[src/rtl/pipe_pkg.sv]
// Shared definitions for pipeline stage registers: state encoding and default field widths.
package pipe_pkg;

  localparam int unsigned WB_CTRL_W = 4;
  localparam int unsigned XLEN      = 32;
  localparam int unsigned REG_IDX_W = 5;

  // MEM/WB payload: DM read data, ALU result, rd index and pc+4.
  localparam int unsigned MEM_WB_DATA_W = 3 * XLEN + REG_IDX_W;

  localparam logic [1:0] ST_EMPTY = 2'd0;
  localparam logic [1:0] ST_ONE   = 2'd1;
  localparam logic [1:0] ST_TWO   = 2'd2;

  typedef enum logic [1:0] {
    StEmpty = ST_EMPTY,
    StOne   = ST_ONE,
    StTwo   = ST_TWO
  } stage_state_e;

endpackage

[src/rtl/pipe_entry.sv]
// One held pipeline beat: control + data register with load enable and a control-only clear.
module pipe_entry
  import pipe_pkg::*;
#(
  parameter int unsigned CTRL_W = WB_CTRL_W,
  parameter int unsigned DATA_W = MEM_WB_DATA_W
) (
  input  logic              clk_i,
  input  logic              rst_i,
  input  logic              load_i,
  input  logic              clr_ctrl_i,
  input  logic [CTRL_W-1:0] ctrl_i,
  input  logic [DATA_W-1:0] data_i,
  output logic [CTRL_W-1:0] ctrl_o,
  output logic [DATA_W-1:0] data_o
);

  logic [CTRL_W-1:0] ctrl_d, ctrl_q;
  logic [DATA_W-1:0] data_d, data_q;

  // Clearing touches only ctrl so a killed entry reads as a NOP while data stays put.
  always_comb begin
    ctrl_d = ctrl_q;
    data_d = data_q;
    if (load_i) begin
      ctrl_d = ctrl_i;
      data_d = data_i;
    end else if (clr_ctrl_i) begin
      ctrl_d = '0;
    end
  end

  always_ff @(posedge clk_i or posedge rst_i) begin
    if (rst_i) begin
      ctrl_q <= '0;
      data_q <= '0;
    end else begin
      ctrl_q <= ctrl_d;
      data_q <= data_d;
    end
  end

  assign ctrl_o = ctrl_q;
  assign data_o = data_q;

endmodule

[src/rtl/pipe_stage_reg.sv]
// Reusable pipeline stage register with valid/ready handshake, optional skid entry and flush.
module pipe_stage_reg
  import pipe_pkg::*;
#(
  parameter int unsigned CTRL_W = WB_CTRL_W,
  parameter int unsigned DATA_W = MEM_WB_DATA_W,
  parameter bit          SKID   = 1'b1
) (
  input  logic              clk_i,
  input  logic              rst_i,
  input  logic              flush_i,
  input  logic              in_valid_i,
  output logic              in_ready_o,
  input  logic [CTRL_W-1:0] in_ctrl_i,
  input  logic [DATA_W-1:0] in_data_i,
  output logic              out_valid_o,
  input  logic              out_ready_i,
  output logic [CTRL_W-1:0] out_ctrl_o,
  output logic [DATA_W-1:0] out_data_o,
  output logic [1:0]        occupancy_o
);

  stage_state_e state_d, state_q;

  logic              in_ready;
  logic              accept;
  logic              out_valid;
  logic              main_load;
  logic              skid_load;
  logic              main_from_skid;
  logic [CTRL_W-1:0] main_ctrl_in, main_ctrl, skid_ctrl;
  logic [DATA_W-1:0] main_data_in, main_data, skid_data;

  assign out_valid = (state_q != StEmpty);

  // With SKID the ready depends on state only, so out_ready_i never reaches in_ready_o.
  always_comb begin
    in_ready = 1'b0;
    if (!rst_i) begin
      if (SKID) begin
        in_ready = (state_q != StTwo);
      end else begin
        in_ready = !out_valid || out_ready_i;
      end
    end
  end

  assign accept = in_valid_i && in_ready;

  always_comb begin
    state_d        = state_q;
    main_load      = 1'b0;
    skid_load      = 1'b0;
    main_from_skid = 1'b0;
    if (flush_i) begin
      state_d = StEmpty;
    end else begin
      unique case (state_q)
        StEmpty: begin
          if (accept) begin
            main_load = 1'b1;
            state_d   = StOne;
          end
        end
        StOne: begin
          if (accept) begin
            if (out_ready_i) begin
              main_load = 1'b1;
            end else begin
              skid_load = 1'b1;
              state_d   = StTwo;
            end
          end else if (out_ready_i) begin
            state_d = StEmpty;
          end
        end
        StTwo: begin
          if (out_ready_i) begin
            main_load      = 1'b1;
            main_from_skid = 1'b1;
            state_d        = StOne;
          end
        end
        default: state_d = StEmpty;
      endcase
    end
  end

  always_ff @(posedge clk_i or posedge rst_i) begin
    if (rst_i) begin
      state_q <= StEmpty;
    end else begin
      state_q <= state_d;
    end
  end

  assign main_ctrl_in = main_from_skid ? skid_ctrl : in_ctrl_i;
  assign main_data_in = main_from_skid ? skid_data : in_data_i;

  pipe_entry #(
    .CTRL_W (CTRL_W),
    .DATA_W (DATA_W)
  ) u_main (
    .clk_i      (clk_i),
    .rst_i      (rst_i),
    .load_i     (main_load),
    .clr_ctrl_i (flush_i),
    .ctrl_i     (main_ctrl_in),
    .data_i     (main_data_in),
    .ctrl_o     (main_ctrl),
    .data_o     (main_data)
  );

  pipe_entry #(
    .CTRL_W (CTRL_W),
    .DATA_W (DATA_W)
  ) u_skid (
    .clk_i      (clk_i),
    .rst_i      (rst_i),
    .load_i     (skid_load),
    .clr_ctrl_i (flush_i),
    .ctrl_i     (in_ctrl_i),
    .data_i     (in_data_i),
    .ctrl_o     (skid_ctrl),
    .data_o     (skid_data)
  );

  assign in_ready_o  = in_ready;
  assign out_valid_o = out_valid;
  assign out_ctrl_o  = out_valid ? main_ctrl : '0;
  assign out_data_o  = main_data;
  assign occupancy_o = state_q;

endmodule

[config.mk]
export PLATFORM = asap7
export DESIGN_NAME = pipe_stage_reg
export DESIGN_NICKNAME = d
export VERILOG_FILES = /design/src/rtl/pipe_pkg.sv /design/src/rtl/pipe_entry.sv /design/src/rtl/pipe_stage_reg.sv
export SDC_FILE = /design/constraint.sdc
export NUM_CORES = 1
export LEC_CHECK = 0
export BUFFER_PORTS_ARGS = -buffer_cell BUFx2_ASAP7_75t_R
export CORE_MARGIN = 3
export CORE_UTILIZATION = 31
export CORNER = BC
export DETAILED_ROUTE_END_ITERATION = 6
export PLACE_DENSITY = 0.54
export SLEW_MARGIN = 5
export SYNTH_ARGS = -nofsm -noshare
export SYNTH_HDL_FRONTEND = slang
export SYNTH_SLANG_ARGS = --single-unit
[constraint.sdc]
# times in ps, capacitances in fF
create_clock -name clk_i -period 910 [get_ports clk_i]
set_clock_uncertainty 5 [all_clocks]
set_input_delay 182 -clock clk_i [delete_from_list [all_inputs] [get_ports clk_i]]
set_output_delay 182 -clock clk_i [all_outputs]
set_load 0.5 [all_outputs]
==> metrics, run 1 <==
status=complete, no violations; die area=822 sq um; postcts setup bufs=0; # setup viols final=0; synthesized area=159 sq um; reg2reg path depth=5; worst-path fanout max=55; worst path required time=955 ps; PnR worst setup slack=393 ps; Hold Fails Final Rpt=0; area growth from synthesis to layout=18.9%; clock root buffer=BUFx8; worst skew pair latency=approximately 63 ps; final setup TNS=0 ps; RSZ-0062 raised after global routing=no; cell count after synthesis=1,176; total congestion overflow=0; pre-CTS setup slack=between 300 and 400 ps; fmax=1930 MHz; hold-fix buffers at CTS=0; CTS sink cnt=212; vias post-DR=11,500; CORE AREA=507 sq um; commonest non-fill, non-tap cell in the layout=BUFx2; reg-to-reg setup timing slack=481 ps; worst slew pin tran=between 200 and 300 ps; global-route wire length before repair=6.30 mm; Setup crit start kind=primary input; diode count=0; fin crit period=between 500 and 600 ps; final worst path period share=0.569; Setup Crit Path Kind=primary input to flip-flop; crit end category=flip-flop; Filler Cell Count=2,542; DIE HEIGHT=28.7 microns; max-slew violations=0; CTS Buf Count=14; Hold EP=u_skid.data_o[58]; Worst Path Arrival=roughly 560 ps; Detail Route Antenna Nets=0; post-synthesis sequential area ratio=0.504; Worst slew margin=0.101; initial core utilization=0.314; clock-pin slew on the worst setup and hold paths=13 ps; Hold Slack=about 42 ps; CP bufs+invs=2; Remaining DRCs=0; share of cells above drive strength 1=0.241; Ys Warns=1; IO buf count=218; CTS Buffer Depth=3; power per cell area=5320 nW/um^2; Distinct cells, synth=19; P_leak=approximately 94 nW; worst hold path startpoint=u_skid.data_o[58]; Peak VDD IR=1.94 mV; Vias per Instance=6.69; IO Count=219; 1st-pass router iterations=4; Max-Cap Viols=0; post_cts resized=0; global placer's final weighted congestion=around 0.53; CTS tree=done; vias in the first global route=10,200; # rows=83; family with the most delay on the worst path=simple AND/OR/NAND/NOR gates; Mean Syn Cell Area=0.136 sq um; htree depth=1; WL final=~4.3 mm; Yosys reg bits=212; slowest stage cell, crit path=NAND2x2; max incr delay on CP=83 ps; DR iter-0 viols=~250; most used cell, CP=NAND2x2; Min-Delay Path Depth=2; critical path cell sequence=BUFx2 > NOR2x2 > NAND2x2 > NAND2x2 > BUFx6f > AOI21x1; post-DP HPWL=between 2 and 3 mm; worst hold path type=flip-flop to flip-flop; die width=28.7 microns; RR Startpoint=occupancy_o[1]; Final nets=1,650; most frequent cells in the layout=219 x BUFx2, 215 x INVx1, 212 x DFFASRHQNx1, 212 x TIEHIx1, 208 x AND3x1; Critical R2R Capture=u_main.data_o[98]; wire length per cell=2.48 microns; largest net degree at the start of global routing=119; all-layer global routing usage=0.0599
-- synth_stat cells --
cell	number	area (sq um)
INVx1	216	9.45
DFFASRHQNx1	212	80.4
AND3x1	208	18.2
AO21x1	109	9.54
OA21x2	109	11.1
NAND2x1	105	9.19
AOI21x1	101	11.8
BUFx2	65	4.74
BUFx3	22	1.92
BUFx6f	6	0.875
NOR2x1	6	0.525
AND2x2	4	0.350
AND4x1	4	0.408
OAI21x1	4	0.467
AOI211x1	1	0.175
OR3x1	1	0.0875
OR4x1	1	0.102
OR5x1	1	0.117
TIEHIx1	1	0.0437
-- sequential cells by signal (all words and copies together), names as in the netlist --
| signal | flops |
|---|---|
| u_main.ctrl_o | 4 |
| u_main.data_o | 101 |
| u_skid.data_o | 101 |
| occupancy_o | 2 |
| u_skid.ctrl_o | 4 |
-- metal layers --
layer  wire length (microns)  share of wire  GRT usage
M2                      1620           0.38      0.134
M3                      1820           0.43      0.106
M4                       450           0.11     0.0246
M5                       362          0.085     0.0318
M6                         0              0          0
M7                         0              0          0
-- power breakdown --
group	switching (mW)	internal, mW	leakage, nW
clock	0.133	0.170	5.60
combinational	0.112	0.131	61.7
sequential	0.0461	0.416	26.4
total	0.291	0.718	93.7
-- cell families after synthesis --
logic type,synth area share
other,0.000274
AO/OA/AOI/OAI,0.207
flip-flops,0.504
buffers and inverters,0.107
AND/OR/NAND/NOR,0.182
-- how the worst max path moves through the flow --
stage / startpoint / end / slack [ps] / cells past startpoint
2_1_floorplan: rst_i / in_ready_o / 35 / 2
3_3_place_gp: flush_i / u_main.ctrl_o[2] / 332 / 6
3_5_place_dp: flush_i / u_main.ctrl_o[2] / 327 / 6
4_1_cts: rst_i / in_ready_o / 388 / 4
5_1_grt: flush_i / u_main.data_o[98] / 376 / 6
6_report: flush_i / u_main.data_o[98] / 393 / 6
-- worst min-delay path, cell delays in order (launching register included) --
cell,delay [ps]
DFFASRHQNx1,41
NAND2x1,7
OA21x2,12
-- stage by stage --
| stage | cell area [sq um] | total power [mW] | instances | utilization |
|---|---|---|---|---|
| after floorplan | 169 | 0.646 | 1387 | - |
| after global placement | 183 | 0.714 | 1689 | 0.361 |
| after detailed placement | 183 | 0.715 | 1689 | 0.361 |
| after CTS | 189 | 1.02 | 1713 | 0.373 |
| after global routing | 190 | 1.05 | 1714 | 0.374 |
| final | 190 | 1.01 | 1714 | 0.374 |
-- cell type report --
| class | count | area, sq um | share of cell area |
|---|---|---|---|
| sequential | 212 | 80.4 | 0.424 |
| multi-input combinational | 654 | 62.3 | 0.329 |
| inverter | 216 | 9.48 | 0.0500 |
| clock inverter | 2 | 0.452 | 0.00238 |
| tap | 166 | 4.84 | 0.0255 |
| clock buffer | 22 | 5.55 | 0.0293 |
| timing repair buffer | 230 | 17.3 | 0.0912 |
| tie | 212 | 9.27 | 0.0489 |
No activity file was read; power rests on OpenSTA's default activity.
==> run 2, diff against run 1 <==
--- a/config.mk
+++ b/config.mk
@@ -5,12 +5,13 @@
 export SDC_FILE = /design/constraint.sdc
 export NUM_CORES = 1
 export LEC_CHECK = 0
+export ABC_AREA = 1
 export BUFFER_PORTS_ARGS = -buffer_cell BUFx2_ASAP7_75t_R
 export CORE_MARGIN = 3
 export CORE_UTILIZATION = 31
 export CORNER = BC
 export DETAILED_ROUTE_END_ITERATION = 6
-export PLACE_DENSITY = 0.54
+export PLACE_DENSITY = 0.56
 export SLEW_MARGIN = 5
 export SYNTH_ARGS = -nofsm -noshare
 export SYNTH_HDL_FRONTEND = slang
==> constraint.sdc (replaced) <==
# times in ps, capacitances in fF
create_clock -name clk_i -period 410 [get_ports clk_i]
set_clock_uncertainty 5 [all_clocks]
set_input_delay 82 -clock clk_i [delete_from_list [all_inputs] [get_ports clk_i]]
set_output_delay 82 -clock clk_i [all_outputs]
set_load 0.5 [all_outputs]
==> run 2 against run 1 <==
Compared with the run above:
- total power rose to 2.5 times the previous value
- routed wire length fell by 6.4%
- sequential cell count did not move
- clock power rose by 110%
- via count fell by 5.4%
- cell area rose by 3.4%
- cell count rose by 1.3%
- hold slack got worse by 21 ps
- register-to-register slack got worse by 370 ps
- non-clock buffer count rose by 10
- synthesized area rose by 2.5%
==> metrics, run 2 <==
worst slew pin tran=approximately 300 ps; net switching power=0.801 mW; die width=29.0 microns; IO Count=219; synthesized area=163 sq um; Remaining DRCs=0; Synth async-reset ratio=1.00; Detail Route Antenna Nets=0; Synth area leaders=DFFASRHQNx1 49%, NAND2x1 13%, NOR2x1 9.4%; Comb pwr share=0.278; worst hold path type=primary input to async pin; initial core utilization=0.315; most frequent cells in the layout=251 x NAND2x1, 220 x BUFx2, 212 x DFFASRHQNx1, 212 x TIEHIx1, 175 x NOR2x1; power per cell area=~13,000 nW/um^2; post-synthesis sequential area ratio=0.492; Setup Crit Path Kind=flip-flop to output port; Distinct cells, synth=23; htree depth=1; non-filler cells in the finished layout=between 1,500 and 2,000; global-route wire length before repair=between 6 and 7 mm; diode count=0; RSZ-0062 raised after global routing=no; sequential share of power=0.470; crit end category=output port; Setup crit start kind=flip-flop; Yosys reg bits=212; fmax=between 3000 and 4000 MHz; most frequent cell after synthesis=NAND2x1; vias post-DR=10,800; area leader, netlist=DFFASRHQNx1; PnR worst setup slack=89.0 ps; clock root buffer=BUFx8; Yosys top cell area share=0.492; Final nets=1,670; # setup viols final=0; vias in the first global route=10,000; Switching Fraction=0.314; worst skew pair latency=66 ps; most frequent cells after synthesis=251 x NAND2x1, 212 x DFFASRHQNx1, 175 x NOR2x1, 134 x AO21x1, 118 x OAI21x1; hold-fix buffers at CTS=0; Peak VDD IR=3.64 mV; postcts setup bufs=0; area growth from synthesis to layout=19.9%; status=complete, no violations; Ys Warns=1; CTS tree=done; fin crit period=between 300 and 400 ps; wire length per cell=2.29 microns; CTS Buf Count=14; CTS sink cnt=212; Util after Layout=0.377; WL final=3.98 mm; 1st-pass router iterations=4; Max-Cap Viols=0; P_leak=94.9 nW; Internal Power=1.75 mW; commonest non-fill, non-tap cell in the layout=NAND2x1; max-slew violations=0; prevailing post-synth register cell=DFFASRHQNx1; CORE AREA=approximately 520 sq um; IO buf count=218; DIE HEIGHT=29.0 microns; # rows=84; Worst slew margin=0.0586; all-layer global routing usage=0.0568; Mean Syn Cell Area=0.140 sq um; largest net degree at the start of global routing=100; worst path required time=323 ps; clock network fraction of total power=0.252; total congestion overflow=0; cell count after synthesis=1,166; share of cells above drive strength 1=0.220; pre-CTS setup slack=118 ps; placed insts=1,712; Vias per Instance=6.25; Hold Fails Final Rpt=0; Worst Path Arrival=234 ps; die area=839 sq um; global placer's final weighted congestion=about 0.54; final worst path period share=0.783; worst-path fanout max=12; DR iter-0 viols=213; post_cts resized=0; CTS Buffer Depth=3; clock-pin slew on the worst setup and hold paths=~16 ps; final setup TNS=0 ps; post-DP HPWL=2.89 mm
-- run 2: power groups by stage --
stage               Sequential (mW)  Combinational (mW)  Clock, mW
CTS                            1.20               0.724      0.661
detailed placement             1.22               0.719          0
global placement               1.22               0.715          0
floorplan                      1.21               0.543          0
finish                         1.20               0.711      0.643
global route                   1.21               0.764      0.681
-- run 2: cells by family after synthesis --
| kind of cell | count (synthesis) | share of synthesized area |
|---|---|---|
| DFF | 212 | 0.492 |
| and+or+nand+nor | 506 | 0.276 |
| buffers and inverters | 186 | 0.0698 |
| other | 1 | 0.000268 |
| AOI/OAI and AO/OA | 261 | 0.162 |
-- run 2: path summary, 6_finish.rpt --
check,start,to,slack (ps),depth (start not counted)
worst max-delay path,occupancy_o[0],in_ready_o,89,4
worst min-delay path,rst_i,u_main.data_o[78],21,2
worst max register to register,occupancy_o[1],u_main.data_o[76],116,7
worst min register to register,u_skid.ctrl_o[0],u_skid.ctrl_o[0],33,1
max in group asynchronous,rst_i,u_skid.data_o[48],248,3
min in group clk_i,in_data_i[33],u_skid.data_o[33],22,2
-- run 2: layout make-up --
type	count	area, sq um
flip-flops and latches	212	80.4
multi-input cells	767	71.6
inverters	113	5.07
tie cells	212	9.27
fillers	2594	323
repair buffers	240	19.0
clock inverters	4	0.612
clock buffers	20	5.04
well taps	168	4.90
-- run 2: critical path: stages, from the launching register on --
cell and delay [ps]:
DFFASRHQNx1 77, INVx1 32, NOR2x1 24, NOR2x1 18
BUFx2 17
-- run 2: metal layers --
| metal | vias to the layer above | wire, microns | GRT usage |
|---|---|---|---|
| M5 | 2 | 352 | 0.0302 |
| M6 | 0 | 0 | 0 |
| M4 | 176 | 452 | 0.0293 |
| M2 | 6022 | 1500 | 0.121 |
| M7 | - | 0 | 0 |
| M1 | 4159 | - | - |
| M3 | 487 | 1680 | 0.100 |
-- run 2: through the flow --
stage          instance area (sq um)  hold WS (ps)  total power [mW]
3_3_place_gp                     190          33.1              1.93
3_5_place_dp                     190          33.3              1.94
2_1_floorplan                    173          31.9              1.75
6_report                         196          21.1              2.55
4_1_cts                          196          20.6              2.59
5_1_grt                          196          18.6              2.66
==> run 3, diff against run 2 <==
--- a/config.mk
+++ b/config.mk
@@ -5,13 +5,13 @@
 export SDC_FILE = /design/constraint.sdc
 export NUM_CORES = 1
 export LEC_CHECK = 0
-export ABC_AREA = 1
+export ABC_AREA = 0
 export BUFFER_PORTS_ARGS = -buffer_cell BUFx2_ASAP7_75t_R
 export CORE_MARGIN = 3
 export CORE_UTILIZATION = 31
 export CORNER = BC
 export DETAILED_ROUTE_END_ITERATION = 6
-export PLACE_DENSITY = 0.56
+export PLACE_DENSITY = 0.54
 export SLEW_MARGIN = 5
 export SYNTH_ARGS = -nofsm -noshare
 export SYNTH_HDL_FRONTEND = slang
==> constraint.sdc (replaced) <==
# times in ps, capacitances in fF
create_clock -name clk_i -period 336 [get_ports clk_i]
set_clock_uncertainty 5 [all_clocks]
set_input_delay 67.2 -clock clk_i [delete_from_list [all_inputs] [get_ports clk_i]]
set_output_delay 67.2 -clock clk_i [all_outputs]
set_load 0.5 [all_outputs]
==> run 3 against run 2 <==
Compared with the run above:
- critical path depth grew 1
- cell area shrank 2.0%
- sequential power up 4%
- combinational power is 7.5% lower
- setup slack got worse by 69 ps
- total power is 5.9% higher
- non-clock buffer count increased by 7
- register-to-register slack worse by 96 ps
- count of clock-buffer cells in the layout stayed put
- sequential cell count unchanged
- routed wire length is 6.8% higher
- critical endpoint is now u_main.data_o[15]
==> metrics, run 3 (synthesized netlist as in run 1, its figures left out) <==
power per cell area=14,100 nW/um^2; IO buf count=218; Detail Route Antenna Nets=0; Worst slew margin=0.0932; die area=822 sq um; Final Instance Area=192 sq um; vias in the first global route=10,400; status=complete, no violations; die width=roughly 29 microns; total congestion overflow=0; pre-CTS setup slack=54.6 ps; CTS sink cnt=212; CTS tree=done; Hold Slack=9.51 ps; Final nets=1,667; DR iter-0 viols=~320; final worst path period share=0.941; most frequent cells in the layout=219 x BUFx2, 215 x INVx1, 212 x DFFASRHQNx1, 212 x TIEHIx1, 208 x AND3x1; max-slew violations=0; initial core utilization=0.314; Filler Cell Count=2,558; final setup TNS=0 ps; RSZ-0062 raised after global routing=no; worst slew pin tran=approximately 290 ps; post-DP HPWL=2.90 mm; Vias per Instance=6.67; Setup Crit Path Kind=flip-flop to flip-flop; all-layer global routing usage=0.0600; htree depth=1; IO Count=219; WL final=between 4 and 5 mm; Peak VDD IR=4.97 mV; crit end category=flip-flop; CTS Buf Count=14; global placer's final weighted congestion=0.528; # setup viols final=0; DIE HEIGHT=~29 microns; worst-path fanout max=105; largest net degree at the start of global routing=106; CTS Buffer Depth=3; area growth from synthesis to layout=20.4%; diode count=0; M3 WL=roughly 1.9 mm; worst hold path type=primary input to flip-flop; Hold Fails Final Rpt=0; worst skew pair latency=about 64 ps; DRT M2 WL=~1.6 mm; global-route wire length before repair=about 6.3 mm; wire length per cell=~2.5 microns; Setup crit start kind=flip-flop; fmax=3160 MHz; Remaining DRCs=0; Max-Cap Viols=0; M4 routed WL=376 microns; # rows=83; hold-fix buffers at CTS=0; total power=2.70 mW; postcts setup bufs=0; Post-DP Area=186 sq um; fin crit period=roughly 320 ps; Worst Path Arrival=356 ps; clock-pin slew on the worst setup and hold paths=19 ps; share of cells above drive strength 1=0.249; PnR worst setup slack=20.0 ps; worst path required time=376 ps; P_leak=97.9 nW; vias post-DR=11,500; post_cts resized=0; clock root buffer=BUFx8; commonest non-fill, non-tap cell in the layout=BUFx2; CORE AREA=around 500 sq um; 1st-pass router iterations=4
## run 3: changes by cell type in the layout (fill, tap and decap cells not counted), moves of 3 or more
cell     previous run  this run
AND3x1              0       208
AO21x1            134       109
AND4x1              0         4
AND2x2             69         4
OAI21x1           118         4
OA21x2              1       109
NOR2x1            175         5
INVx2               3         0
BUFx6f              9        18
INVx1             108       215
AOI21x1             8       101
NAND3x1             4         0
NAND2x1           251       103
## run 3: final timing paths
| check | cells after the start | end | slack, ps | startpoint |
|---|---|---|---|---|
| hold / removal | 2 | u_skid.data_o[84] | 10 | in_data_i[84] |
| hold reg to reg | 2 | u_skid.data_o[29] | 42 | u_skid.data_o[29] |
| max in group asynchronous | 3 | u_main.data_o[39] | 204 | rst_i |
| setup / recovery | 5 | u_main.data_o[15] | 20 | occupancy_o[0] |
| setup reg to reg | 5 | u_main.data_o[15] | 20 | occupancy_o[0] |
| min in group asynchronous | 2 | u_skid.ctrl_o[2] | 12 | rst_i |
## run 3: stage by stage
stage	std cells	utilization
after floorplan	1387	-
after global placement	1706	0.366
after detailed placement	1706	0.366
after CTS	1730	0.378
after global routing	1731	0.378
final	1731	0.378
## run 3: report_power, final
group          switching [mW]  internal, mW  total, mW  leakage, nW
Combinational           0.300         0.358      0.658         66.2
Sequential              0.124          1.13       1.25         26.4
Clock                   0.363         0.431      0.795         5.34
## run 3: layout make-up
type | count | area [sq um] | share of cell area
tap | 166 | 4.84 | 0.0252
tie | 212 | 9.27 | 0.0483
multi-input combinational | 654 | 62.3 | 0.324
timing repair buffer | 247 | 19.7 | 0.103
clock buffer | 20 | 5.15 | 0.0268
inverter | 216 | 9.49 | 0.0495
clock inverter | 4 | 0.816 | 0.00425
sequential | 212 | 80.4 | 0.419
## run 3: critical path, cell delays in order (launching register included)
cell and delay (ps):
DFFASRHQNx1 60, NOR2x1 17, OR5x2 46, BUFx6f 25, AND3x1 44, AOI21x1 10
## run 3: layer usage
| metal | global-route usage | share of wire |
|---|---|---|
| M7 | 0 | 0 |
| M6 | 0 | 0 |
| M5 | 0.0329 | 0.087 |
| M4 | 0.0198 | 0.088 |
| M3 | 0.111 | 0.45 |
| M2 | 0.132 | 0.38 |
